File: config.mk
export PLATFORM = ihp-sg13g2
export DESIGN_NAME = fifo_param
export DESIGN_NICKNAME = d
export VERILOG_FILES = /design/src/rtl/fifo_pkg.sv /design/src/rtl/fifo_mem.sv /design/src/rtl/fifo_param.sv
export SDC_FILE = /design/constraint.sdc
export NUM_CORES = 1
export LEC_CHECK = 0
export BUFFER_PORTS_ARGS = -buffer_cell sg13g2_buf_4
export CELL_PAD_IN_SITES_DETAIL_PLACEMENT = 2
export CELL_PAD_IN_SITES_GLOBAL_PLACEMENT = 2
export CORE_MARGIN = 20
export CORE_UTILIZATION = 50
export CTS_CLUSTER_DIAMETER = 30
export DETAILED_ROUTE_END_ITERATION = 8
export PLACE_DENSITY = 0.89
export SYNTH_ARGS = -nofsm -noshare
export SYNTH_HDL_FRONTEND = slang
export SYNTH_SLANG_ARGS = --single-unit
export TNS_END_PERCENT = 5
File: constraint.sdc
create_clock -name clk -period 3 [get_ports clk]
set_input_delay 0 -clock clk [delete_from_list [all_inputs] [get_ports clk]]
set_output_delay 0 -clock clk [all_outputs]
set_load 0.03 [all_outputs]
File: src/rtl/fifo_pkg.sv
// Shared types and helpers for the parametrised FIFO.
// Latency: none (package only).
// Backpressure: not applicable.
package fifo_pkg;

    typedef enum logic {
        MODE_STD  = 1'b0,
        MODE_FWFT = 1'b1
    } read_mode_e;

    // One extra pointer bit separates a full FIFO from an empty one.
    function automatic int ptr_w(input int depth);
        return $clog2(depth) + 1;
    endfunction

endpackage

File: src/rtl/fifo_mem.sv
// Simple dual-port storage array: synchronous write, asynchronous read, no reset.
// Latency: a write is visible on rd_data the cycle after its edge.
// Backpressure: none; the caller gates wr_en.
module fifo_mem #(
    parameter int DATA_WIDTH = 8,
    parameter int DEPTH      = 16
) (
    input  logic                         clk,
    input  logic                         wr_en,
    input  logic [$clog2(DEPTH)-1:0]     wr_addr,
    input  logic [DATA_WIDTH-1:0]        wr_data,
    input  logic [$clog2(DEPTH)-1:0]     rd_addr,
    output logic [DATA_WIDTH-1:0]        rd_data
);

    logic [DATA_WIDTH-1:0] mem_q [DEPTH];

    always_ff @(posedge clk) begin
        if (wr_en) begin
            mem_q[wr_addr] <= wr_data;
        end
    end

    assign rd_data = mem_q[rd_addr];

endmodule

File: src/rtl/fifo_param.sv
// Parametrised synchronous FIFO with thresholds, occupancy count, sticky errors and optional FWFT.
// Latency: flags 1 cycle after a write/read edge; FWFT=0 data_out 1 cycle after rd_en edge.
// Backpressure: writes while full and reads while empty are dropped and flagged, never stalled.
module fifo_param
    import fifo_pkg::*;
#(
    parameter int DATA_WIDTH = 8,
    parameter int DEPTH      = 16,
    parameter int AF_THRESH  = DEPTH - 2,
    parameter int AE_THRESH  = 2,
    parameter int FWFT       = 0
) (
    input  logic                       clk,
    input  logic                       rst,
    input  logic                       wr_en,
    input  logic [DATA_WIDTH-1:0]      data_in,
    input  logic                       rd_en,
    input  logic                       clr_err,
    output logic [DATA_WIDTH-1:0]      data_out,
    output logic                       full,
    output logic                       empty,
    output logic                       almost_full,
    output logic                       almost_empty,
    output logic [$clog2(DEPTH):0]     count,
    output logic                       overflow,
    output logic                       underflow
);

    localparam int                PW    = ptr_w(DEPTH);
    localparam int                AW    = PW - 1;
    localparam read_mode_e        MODE  = (FWFT != 0) ? MODE_FWFT : MODE_STD;
    localparam logic [PW-1:0]     AF_TH = PW'(AF_THRESH);
    localparam logic [PW-1:0]     AE_TH = PW'(AE_THRESH);

    if ((DEPTH < 2) || ((DEPTH & (DEPTH - 1)) != 0)) begin : g_bad_depth
        $error("fifo_param: DEPTH must be a power of two and at least 2");
    end
    if (!((AE_THRESH < AF_THRESH) && (AF_THRESH <= DEPTH))) begin : g_bad_thresh
        $error("fifo_param: thresholds must satisfy AE_THRESH < AF_THRESH <= DEPTH");
    end

    logic [PW-1:0]         wr_ptr_q, wr_ptr_d;
    logic [PW-1:0]         rd_ptr_q, rd_ptr_d;
    logic                  overflow_q, overflow_d;
    logic                  underflow_q, underflow_d;
    logic                  wr_acc, rd_acc;
    logic [DATA_WIDTH-1:0] mem_rd;

    // Flags come only from registered pointers, so no path from wr_en/rd_en.
    assign count        = wr_ptr_q - rd_ptr_q;
    assign empty        = (wr_ptr_q == rd_ptr_q);
    assign full         = (wr_ptr_q[PW-1] != rd_ptr_q[PW-1]) &&
                          (wr_ptr_q[AW-1:0] == rd_ptr_q[AW-1:0]);
    assign almost_full  = (count >= AF_TH);
    assign almost_empty = (count <= AE_TH);
    assign overflow     = overflow_q;
    assign underflow    = underflow_q;

    assign wr_acc = wr_en && !full;
    assign rd_acc = rd_en && !empty;

    always_comb begin
        wr_ptr_d    = wr_ptr_q + {{(PW-1){1'b0}}, wr_acc};
        rd_ptr_d    = rd_ptr_q + {{(PW-1){1'b0}}, rd_acc};
        overflow_d  = overflow_q;
        underflow_d = underflow_q;
        if (wr_en && full) begin
            overflow_d = 1'b1;
        end else if (clr_err) begin
            overflow_d = 1'b0;
        end
        if (rd_en && empty) begin
            underflow_d = 1'b1;
        end else if (clr_err) begin
            underflow_d = 1'b0;
        end
    end

    always_ff @(posedge clk or posedge rst) begin
        if (rst) begin
            wr_ptr_q    <= '0;
            rd_ptr_q    <= '0;
            overflow_q  <= 1'b0;
            underflow_q <= 1'b0;
        end else begin
            wr_ptr_q    <= wr_ptr_d;
            rd_ptr_q    <= rd_ptr_d;
            overflow_q  <= overflow_d;
            underflow_q <= underflow_d;
        end
    end

    fifo_mem #(
        .DATA_WIDTH (DATA_WIDTH),
        .DEPTH      (DEPTH)
    ) u_mem (
        .clk     (clk),
        .wr_en   (wr_acc),
        .wr_addr (wr_ptr_q[AW-1:0]),
        .wr_data (data_in),
        .rd_addr (rd_ptr_q[AW-1:0]),
        .rd_data (mem_rd)
    );

    if (MODE == MODE_FWFT) begin : g_fwft
        // Masking while empty keeps the output at zero out of reset instead of stale RAM.
        assign data_out = empty ? '0 : mem_rd;
    end else begin : g_std
        logic [DATA_WIDTH-1:0] dout_q, dout_d;

        always_comb begin
            dout_d = dout_q;
            if (rd_acc) begin
                dout_d = mem_rd;
            end
        end

        always_ff @(posedge clk or posedge rst) begin
            if (rst) begin
                dout_q <= '0;
            end else begin
                dout_q <= dout_d;
            end
        end

        assign data_out = dout_q;
    end

endmodule

Word-level counts from Yosys, hierarchy flattened
Memories as Yosys holds them, arrays and structs flattened. A register that Yosys moved wholly into a read port is not among the register bits.
Index checks and enable logic that the tools add are counted.
{"block": "op_classes", "addsub": 3, "n_mul": 0, "div_mod_pow": 0, "order_cmp": 2, "eq_ne": 3, "shift": 0, "muxes": 5, "bitwise": 0, "reduce_logical": 9}
{"op": "$add 5x1->5", "count": 2}
{"op": "$eq 5x5->1", "count": 1}
{"op": "$ge 5x4->1 const B", "count": 1}
{"op": "$le 5x2->1 const B", "count": 1}
{"op": "$logic_and 1x1->1", "count": 5}
{"op": "$mux 1", "count": 5}
{"op": "$sub 5x5->5", "count": 1}
{"op": "$eq 4x4->1", "count": 1}
{"op": "$reduce_bool 2->1", "count": 2}
{"op": "$logic_not 1->1", "count": 2}
{"op": "$ne 1x1->1", "count": 1}
{"block": "totals", "reg_bits": 12, "latch_bits": 0, "mem_bits_rw": 128, "mem_bits_ro": 0, "inputBits": 13, "n_memories": 1}
{"memory": "u_mem.mem_q", "words": 16, "word_bits": 8, "rd": 1, "rd_ports_with_merged_regs": 1, "wr": 1, "line": "fifo_mem.sv:16", "rtl": "logic [DATA_WIDTH-1:0] mem_q [DEPTH];"}

Logic depth before layout (Yosys ltp)
Gate-level depths: netlist of the first run.
{"block": "depth", "depth_word": 6, "ltp_mapped": 8, "depth_no_buf": 6}

Modules after synthesis
A second synthesis of the first run with hierarchy kept.
{"block": "unflattened", "cells_unflattened": 501, "hier_area_um2": 12948.7}
{"mod": "fifo_mem", "n_inst": 1, "cells_each": 386, "area_per_inst_um2": 10922.1, "seq_area_each_um2": 6270.6}
{"mod": "fifo_param", "n_inst": 1, "cells_each": 115, "area_per_inst_um2": 2026.6, "seq_area_each_um2": 979.8}

Worst setup path after synthesis of the first run
Ideal clock, no wire load.
{"block": "synth_path", "path_type": "reg2reg", "from": "register rd_ptr_q[3]", "to": "memory u_mem.mem_q[0][0]", "setup_ns": 0.122, "arrival_time_ns": 1.101, "required_ns": 2.878, "slack_ns": 1.777, "stages_incl_launch_ff": 9, "synth_period_minus_slack_ns": 1.223, "path_cell_list": "dfrbpq_1 > buf_4 > xnor2_1 > and4_2 > a21oi_2 > buf_8 > nand3_1 > buf_8 > mux2_1"}
{"block": "synth_via", "elab_chain_cells": 6}
{"element": "start: declaration", "line": "fifo_param.sv:43", "rtl": "logic [PW-1:0] rd_ptr_q, rd_ptr_d;"}
{"element": "start signal: assignment", "line": "fifo_param.sv:87", "rtl": "rd_ptr_q <= rd_ptr_d;"}
{"element": "$eq 4x4->1", "line": "fifo_param.sv:53", "rtl": "(wr_ptr_q[AW-1:0] == rd_ptr_q[AW-1:0]);"}
{"element": "$logic_and 1x1->1", "line": "fifo_param.sv:52", "rtl": "assign full = (wr_ptr_q[PW-1] != rd_ptr_q[PW-1]) &&"}
{"element": "$logic_not 1->1", "line": "fifo_param.sv:59", "rtl": "assign wr_acc = wr_en && !full;"}
{"element": "$logic_and 1x1->1", "line": "fifo_param.sv:59"}
{"element": "$mux 1", "line": "fifo_mem.sv:19", "rtl": "if (wr_en) begin"}
{"element": "$mux 1 (implied by the code)", "line": "fifo_mem.sv:20", "rtl": "mem_q[wr_addr] <= wr_data;"}
{"element": "end: declaration", "line": "fifo_mem.sv:16"}
No other way between the ends.

Final worst setup path of the first run
{"block": "layout_path", "from": "register wr_ptr_q[2]", "to": "memory u_mem.mem_q[3][2]"}
{"block": "layout_via", "elab_chain_cells": 6}
{"element": "start: declaration", "line": "fifo_param.sv:42", "rtl": "logic [PW-1:0] wr_ptr_q, wr_ptr_d;"}
{"element": "start signal: assignment", "line": "fifo_param.sv:86", "rtl": "wr_ptr_q <= wr_ptr_d;"}
{"element": "$eq 4x4->1", "line": "fifo_param.sv:53"}
{"element": "$logic_and 1x1->1", "line": "fifo_param.sv:52"}
{"element": "$logic_not 1->1", "line": "fifo_param.sv:59"}
{"element": "$logic_and 1x1->1", "line": "fifo_param.sv:59"}
{"element": "$mux 1", "line": "fifo_mem.sv:19"}
{"element": "$mux 1 (implied by the code)", "line": "fifo_mem.sv:20"}
Several ways; a longest one is shown, not always the timed one.

==> results of run 1 <==
-- power breakdown --
part / switching, W / internal (W)
Combinational: 0.00133 / 0.00146
Clock: 0.000738 / 0.00159
Sequential: 0.000423 / 0.00397
Total: 0.00249 / 0.00703
-- stage by stage --
step                cell area, sq um  hold slack [ns]
floorplan                      13700            0.111
finish                         15700            0.203
detailed placement             13900            0.192
CTS                            15700            0.188
global placement               13900            0.184
global route                   15700            0.190
-- timing repair --
action | in CTS | in global routing
hold buffers | 13 | 0
gates resized for setup | 0 | 0
endpoints found under the hold margin | 58 | 0
endpoints found under the setup margin | 0 | 0
-- state kept, by name, indices dropped and copies added (netlist names) --
name / count
overflow: 1
wr_ptr_q: 5
rd_ptr_q: 5
data_out: 8
underflow: 1
u_mem.mem_q: 128
-- cell usage after synthesis (all sizes together) (2+ instances only) --
library cell,number,area share [%]
nand2b,6,0.43
mux2,128,18
a22oi,18,1.5
o21ai,5,0.35
nor3,3,0.21
mux4,32,9.5
xor2,6,0.68
nor2,12,0.68
nand3,9,0.64
nor4,2,0.17
dfrbpq,148,57
buf,52,4.3
nand4,7,0.60
inv,11,0.47
a21oi,17,1.2
and3,4,0.40
nand2,9,0.51
a21o,9,0.89
xnor2,13,1.5
nor2b,8,0.57
-- path summary, 6_finish.rpt --
| check | from | end | slack, ns | cells past startpoint |
|---|---|---|---|---|
| min | data_in[0] | u_mem.mem_q[0][0] | 0.20 | 3 |
| min in group asynchronous | rst | data_out[0] | 0.37 | 3 |
| max reg2reg | wr_ptr_q[2] | u_mem.mem_q[3][2] | 0.85 | 6 |
| max in group asynchronous | rst | rd_ptr_q[0] | 1.96 | 5 |
| max | wr_ptr_q[2] | u_mem.mem_q[3][2] | 0.85 | 6 |
| min reg2reg | rd_ptr_q[4] | rd_ptr_q[4] | 0.31 | 1 |
-- area by class of cell --
type | count | share of cell area [%]
Clock buffer | 49 | 9.57
Timing Repair Buffer | 88 | 6.25
Sequential cell | 148 | 46.1
Tie cell | 128 | 5.91
Multi-Input combinational cell | 292 | 31.3
Inverter | 11 | 0.381
Clock inverter | 12 | 0.416
-- kinds of logic after synthesis --
kind of cell              synth area share, %
AOI/OAI and AO/OA                        4.14
buffers and inverters                    4.73
DFF                                      56.7
xor gates and xnor gates                 2.16
and+or+nand+nor                          4.50
other                                  0.0568
muxes                                    27.7
-- critical path, cell delays in order, from the launching register on --
cell      delay, ns
dfrbpq_1       0.27
xnor2_1        0.25
and4_2         0.20
a21oi_2        0.17
buf_1          0.21
nand4_1        0.63
mux2_1         0.27
-- routing by layer --
metal   share of wire [%]  global-route usage [%]  up-vias
Metal1                  -                       -     2299
Metal2                 57                    26.9     2431
Metal3                 41                    14.2       94
Metal4                2.1                  0.0336        2
Metal5              0.021                       0        -
==> impl_metrics.ini, run 1 <==
[timing]
slew_viol_final = 0
tightest_slew_ns = 0.720
rsz0062_at_grt = false
setup_tns_ns = 0
setup_ws_ns = 0.852
drv_fanout = 1
fin_crit_ns = 2.15
hold_violations = 0
max_freq_ghz = 0.465
setup_viol = 0
worst_slew_margin_rel_pct = 71.3
fin_crit_sh_pct = 71.6
finClkSkew_ns = 0.00918

[global_routing]
grt_pass1_vias = 5274
globalRouteTotalUtil_pct = 9.91
antenna_found_initial = 0
gr-total-overflow = 0
grt_max_degree = 17
grt_pass1_wl_mm = 43.5

[logic_synthesis]
ys_types = 29
yosys_warnings = 1
ys_seq_area_share_pct = 56.7
synth-seq-cells = 148
syn_area_per_cell_sq_um = 25.4
synth_ff_type = dfrbpq_1
synthesis.area_sq_um = 12800
synth_cells = 504

[cts]
cts_setup_buffers = 0
root_buffer = buf_8
cts_sinks = 148
h-tree-depth = 5
cts_buffers = 49
clk_pin_slew_ns = 0.03
clk_latency_ns = 0.38
cts_tree = built
clockBufferDepth = 3

[floorplan]
fp.dieH_um = 200
die_w_um = 200
tap_cells = 0
fp.coreArea_sq_um = 24700
dieArea_sq_um = 40000
io_pins = 32
rows = 41
start_util_pct = 51.8

[cells_and_area]
register_area_sq_um = 7250
drive_above_1_share_pct = 11.3
area_growth_pct = 22.9
mostFrequentLayoutCells = 148 x dfrbpq_1, 128 x mux2_1, 128 x tiehi, 44 x buf_1, 33 x buf_8
final_common_cell = dfrbpq_1
multi_input_area_sq_um = 4920
stdcell_count = 728
layout.nets = 731
antenna_cells = 0
fillerInstances = 1233
final_util_pct = 63.6

[worst_setup_path]
cp_max_fo = 8
start_kind = register
endpoint_kind = register
worstPathArrival_ns = 2.39
critPathKind = reg2reg
cp.required_ns = 3.25

[power]
ir_drop_v = 0.0263
p_leak_nw = 681
cellPowerDensity_nw_per_um2 = 606
power_w = 0.00953

[min_path]
hp-class = in2reg

[detailed_routing]
wl_per_cell_um = 39.7
drt_iter0_markers = 300
wl_metal4_um = 601
dr_total_vias = 4826
postRouteAntennaNets = 0
wl_mm = 28.9
routed_via_density = 6.63
wl_metal3_mm = 11.7
wl_metal2_mm = 16.6
drc = 0
drt_first_pass_iters = 4

[placement]
hpwlAfterDp_mm = 18.0
dp_cells = 654
port_buffers = 31
place_ws_ns = 0.984
gp_congestion = 0.477

[run_status]
outcome = finished with violations
violations = max-fanout violations

[flow_run]
maxCapViolations = 0
No activity file was read; power rests on OpenSTA's default activity.
==> run 2: changes to the inputs <==
CORE_UTILIZATION = 42   (was 50)
PLACE_DENSITY = 0.8   (was 0.89)
clock period = 1.7 ns   (was 3 ns; I/O delays follow)
==> impl_metrics.ini, run 2 (synthesized netlist as in run 1, its figures left out) <==
[cells_and_area]
drive_above_1_share_pct = 14.8
largest_reg_flops = 128
area_growth_pct = 24.8
mostFrequentLayoutCells = 147 x dfrbpq_1, 128 x mux2_1, 128 x tiehi, 42 x buf_1, 35 x buf_4
antenna_cells = 0
regMostFlops = u_mem.mem_q
fillerInstances = 1647
layout.nets = 751
fin_area_sq_um = 16000
final_common_cell = dfrbpq_1

[worst_setup_path]
r2r_slack_ns = 0.04
endpoint_kind = register
worstPathArrival_ns = 1.90
slowest_delay_ns = 0.61
crit_chain = xnor2_1, and4_2, a21oi_2, buf_2, nand4_1, mux2_1
crit_buf_inv = 1
cp_max_fo = 8
path_delay_family = simple AND/OR/NAND/NOR gates
critPathKind = reg2reg
cpMaxStageDelayCell = nand4_1
start_kind = register
cp.required_ns = 1.95

[detailed_routing]
drc = 0
routed_via_density = 6.08
drt_iter0_markers = 171
drt_first_pass_iters = 4
wl_per_cell_um = 34.4
postRouteAntennaNets = 0
dr_total_vias = 4549
wl_mm = 25.7

[min_path]
hp-class = in2reg

[floorplan]
rows = 45
start_util_pct = 43.1
tap_cells = 0
fp.dieH_um = 214
die_w_um = 214
dieArea_sq_um = 46000
io_pins = 32
fp.coreArea_sq_um = 29600

[power]
sw_frac_of_total_pct = 25.0
p_comb_share_pct = 30.0
power.internal_w = 0.0125
p_leak_nw = 967
clock_power_share_pct = 24.4
pwr-share-seq_pct = 45.7
cellPowerDensity_nw_per_um2 = 1050
switching_power_w = 0.00418
ir_drop_v = 0.0144

[run_status]
violations = max-fanout violations
outcome = finished with violations

[timing]
setup_tns_ns = 0
drv_fanout = 1
rsz0062_at_grt = true
hold_violations = 0
setup_viol = 0
fin_crit_ns = 1.66
slew_viol_final = 0
setup_ws_ns = 0.0427
max_freq_ghz = 0.603
whs_ns = 0.205
finClkSkew_ns = 0.00747
worst_slew_margin_rel_pct = 66.4
tightest_slew_ns = 0.843
fin_crit_sh_pct = 97.5

[cts]
root_buffer = buf_8
clockBufferDepth = 3
cts_sinks = 148
h-tree-depth = 5
cts_buffers = 49
clk_pin_slew_ns = 0.03
clk_latency_ns = 0.37
cts_tree = built

[placement]
gp_congestion = 0.468
port_buffers = 31
postPlaceCellArea_sq_um = 14100
place_ws_ns = -0.139
hpwlAfterDp_mm = 17.9

[global_routing]
grt_pass1_vias = 5256
antenna_found_initial = 0
grt_max_degree = 17
globalRouteTotalUtil_pct = 7.66
grt_pass1_wl_mm = 39.2
gr-total-overflow = 0

[flow_run]
maxCapViolations = 0
run 2: cell count changes in the layout (fill, tap and decap cells not counted), moves of 2 or more:
cell,previous run,this run
a21oi_1,16,14
buf_2,0,18
nor2b_1,8,6
nor2b_2,0,2
a21oi_2,1,3
buf_4,31,35
buf_1,44,42
run 2: final cells by class:
type                    count  area [sq um]  share of cell area, %
tie cells                 128           929                   5.82
flip-flops and latches    148          7250                   45.5
inverters                  11          61.7                  0.387
repair buffers            108          1190                   7.45
multi-input cells         292          4950                   31.0
clock inverters            12          65.3                  0.409
clock buffers              49          1500                   9.43
run 2: what timing repair did:
action	CTS	global route
endpoints found under the setup margin	47	62
pin swaps	2	5
hold buffers	13	0
hold endpoints to repair	45	0
setup buffers	1	3
gates resized for setup	11	11
run 2: routing by layer:
layer   GRT usage, %  up-vias  routed length, um
Metal5             0        -                  0
Metal2          19.3     2195              14500
Metal1             -     2332                  -
Metal3          12.1       22              11100
Metal4             0        0                 98
run 2: worst min-delay path, cell delays in order:
cell           delay [ns]
dlygate4sd3_1        0.36
buf_4                0.08
mux2_1               0.10
run 2: power by group through the flow:
stage          clock [W]  combinational (W)  sequential (W)
5_1_grt          0.00428            0.00542         0.00776
4_1_cts          0.00410            0.00500         0.00764
3_3_place_gp           0            0.00472         0.00758
6_report         0.00407            0.00501         0.00764
3_5_place_dp           0            0.00484         0.00766
2_1_floorplan          0            0.00355         0.00747
run 2: path summary, 6_finish.rpt:
kind,from,end,cells past startpoint
worst max-delay path,wr_ptr_q[3],u_mem.mem_q[7][4],6
worst min-delay path,data_in[1],u_mem.mem_q[0][1],3
worst max register to register,wr_ptr_q[3],u_mem.mem_q[7][4],6
worst min register to register,wr_ptr_q[4],wr_ptr_q[4],1
max in group asynchronous,rst,data_out[2],4
min in group asynchronous,rst,wr_ptr_q[4],3
run 2: metrics by stage:
stage / cells / util, % / total power, W
floorplan: 631 / - / 0.0110
global placement: 670 / 47.4 / 0.0123
detailed placement: 670 / 47.4 / 0.0125
CTS: 745 / 53.6 / 0.0167
global route: 748 / 53.8 / 0.0175
finish: 748 / 53.8 / 0.0167
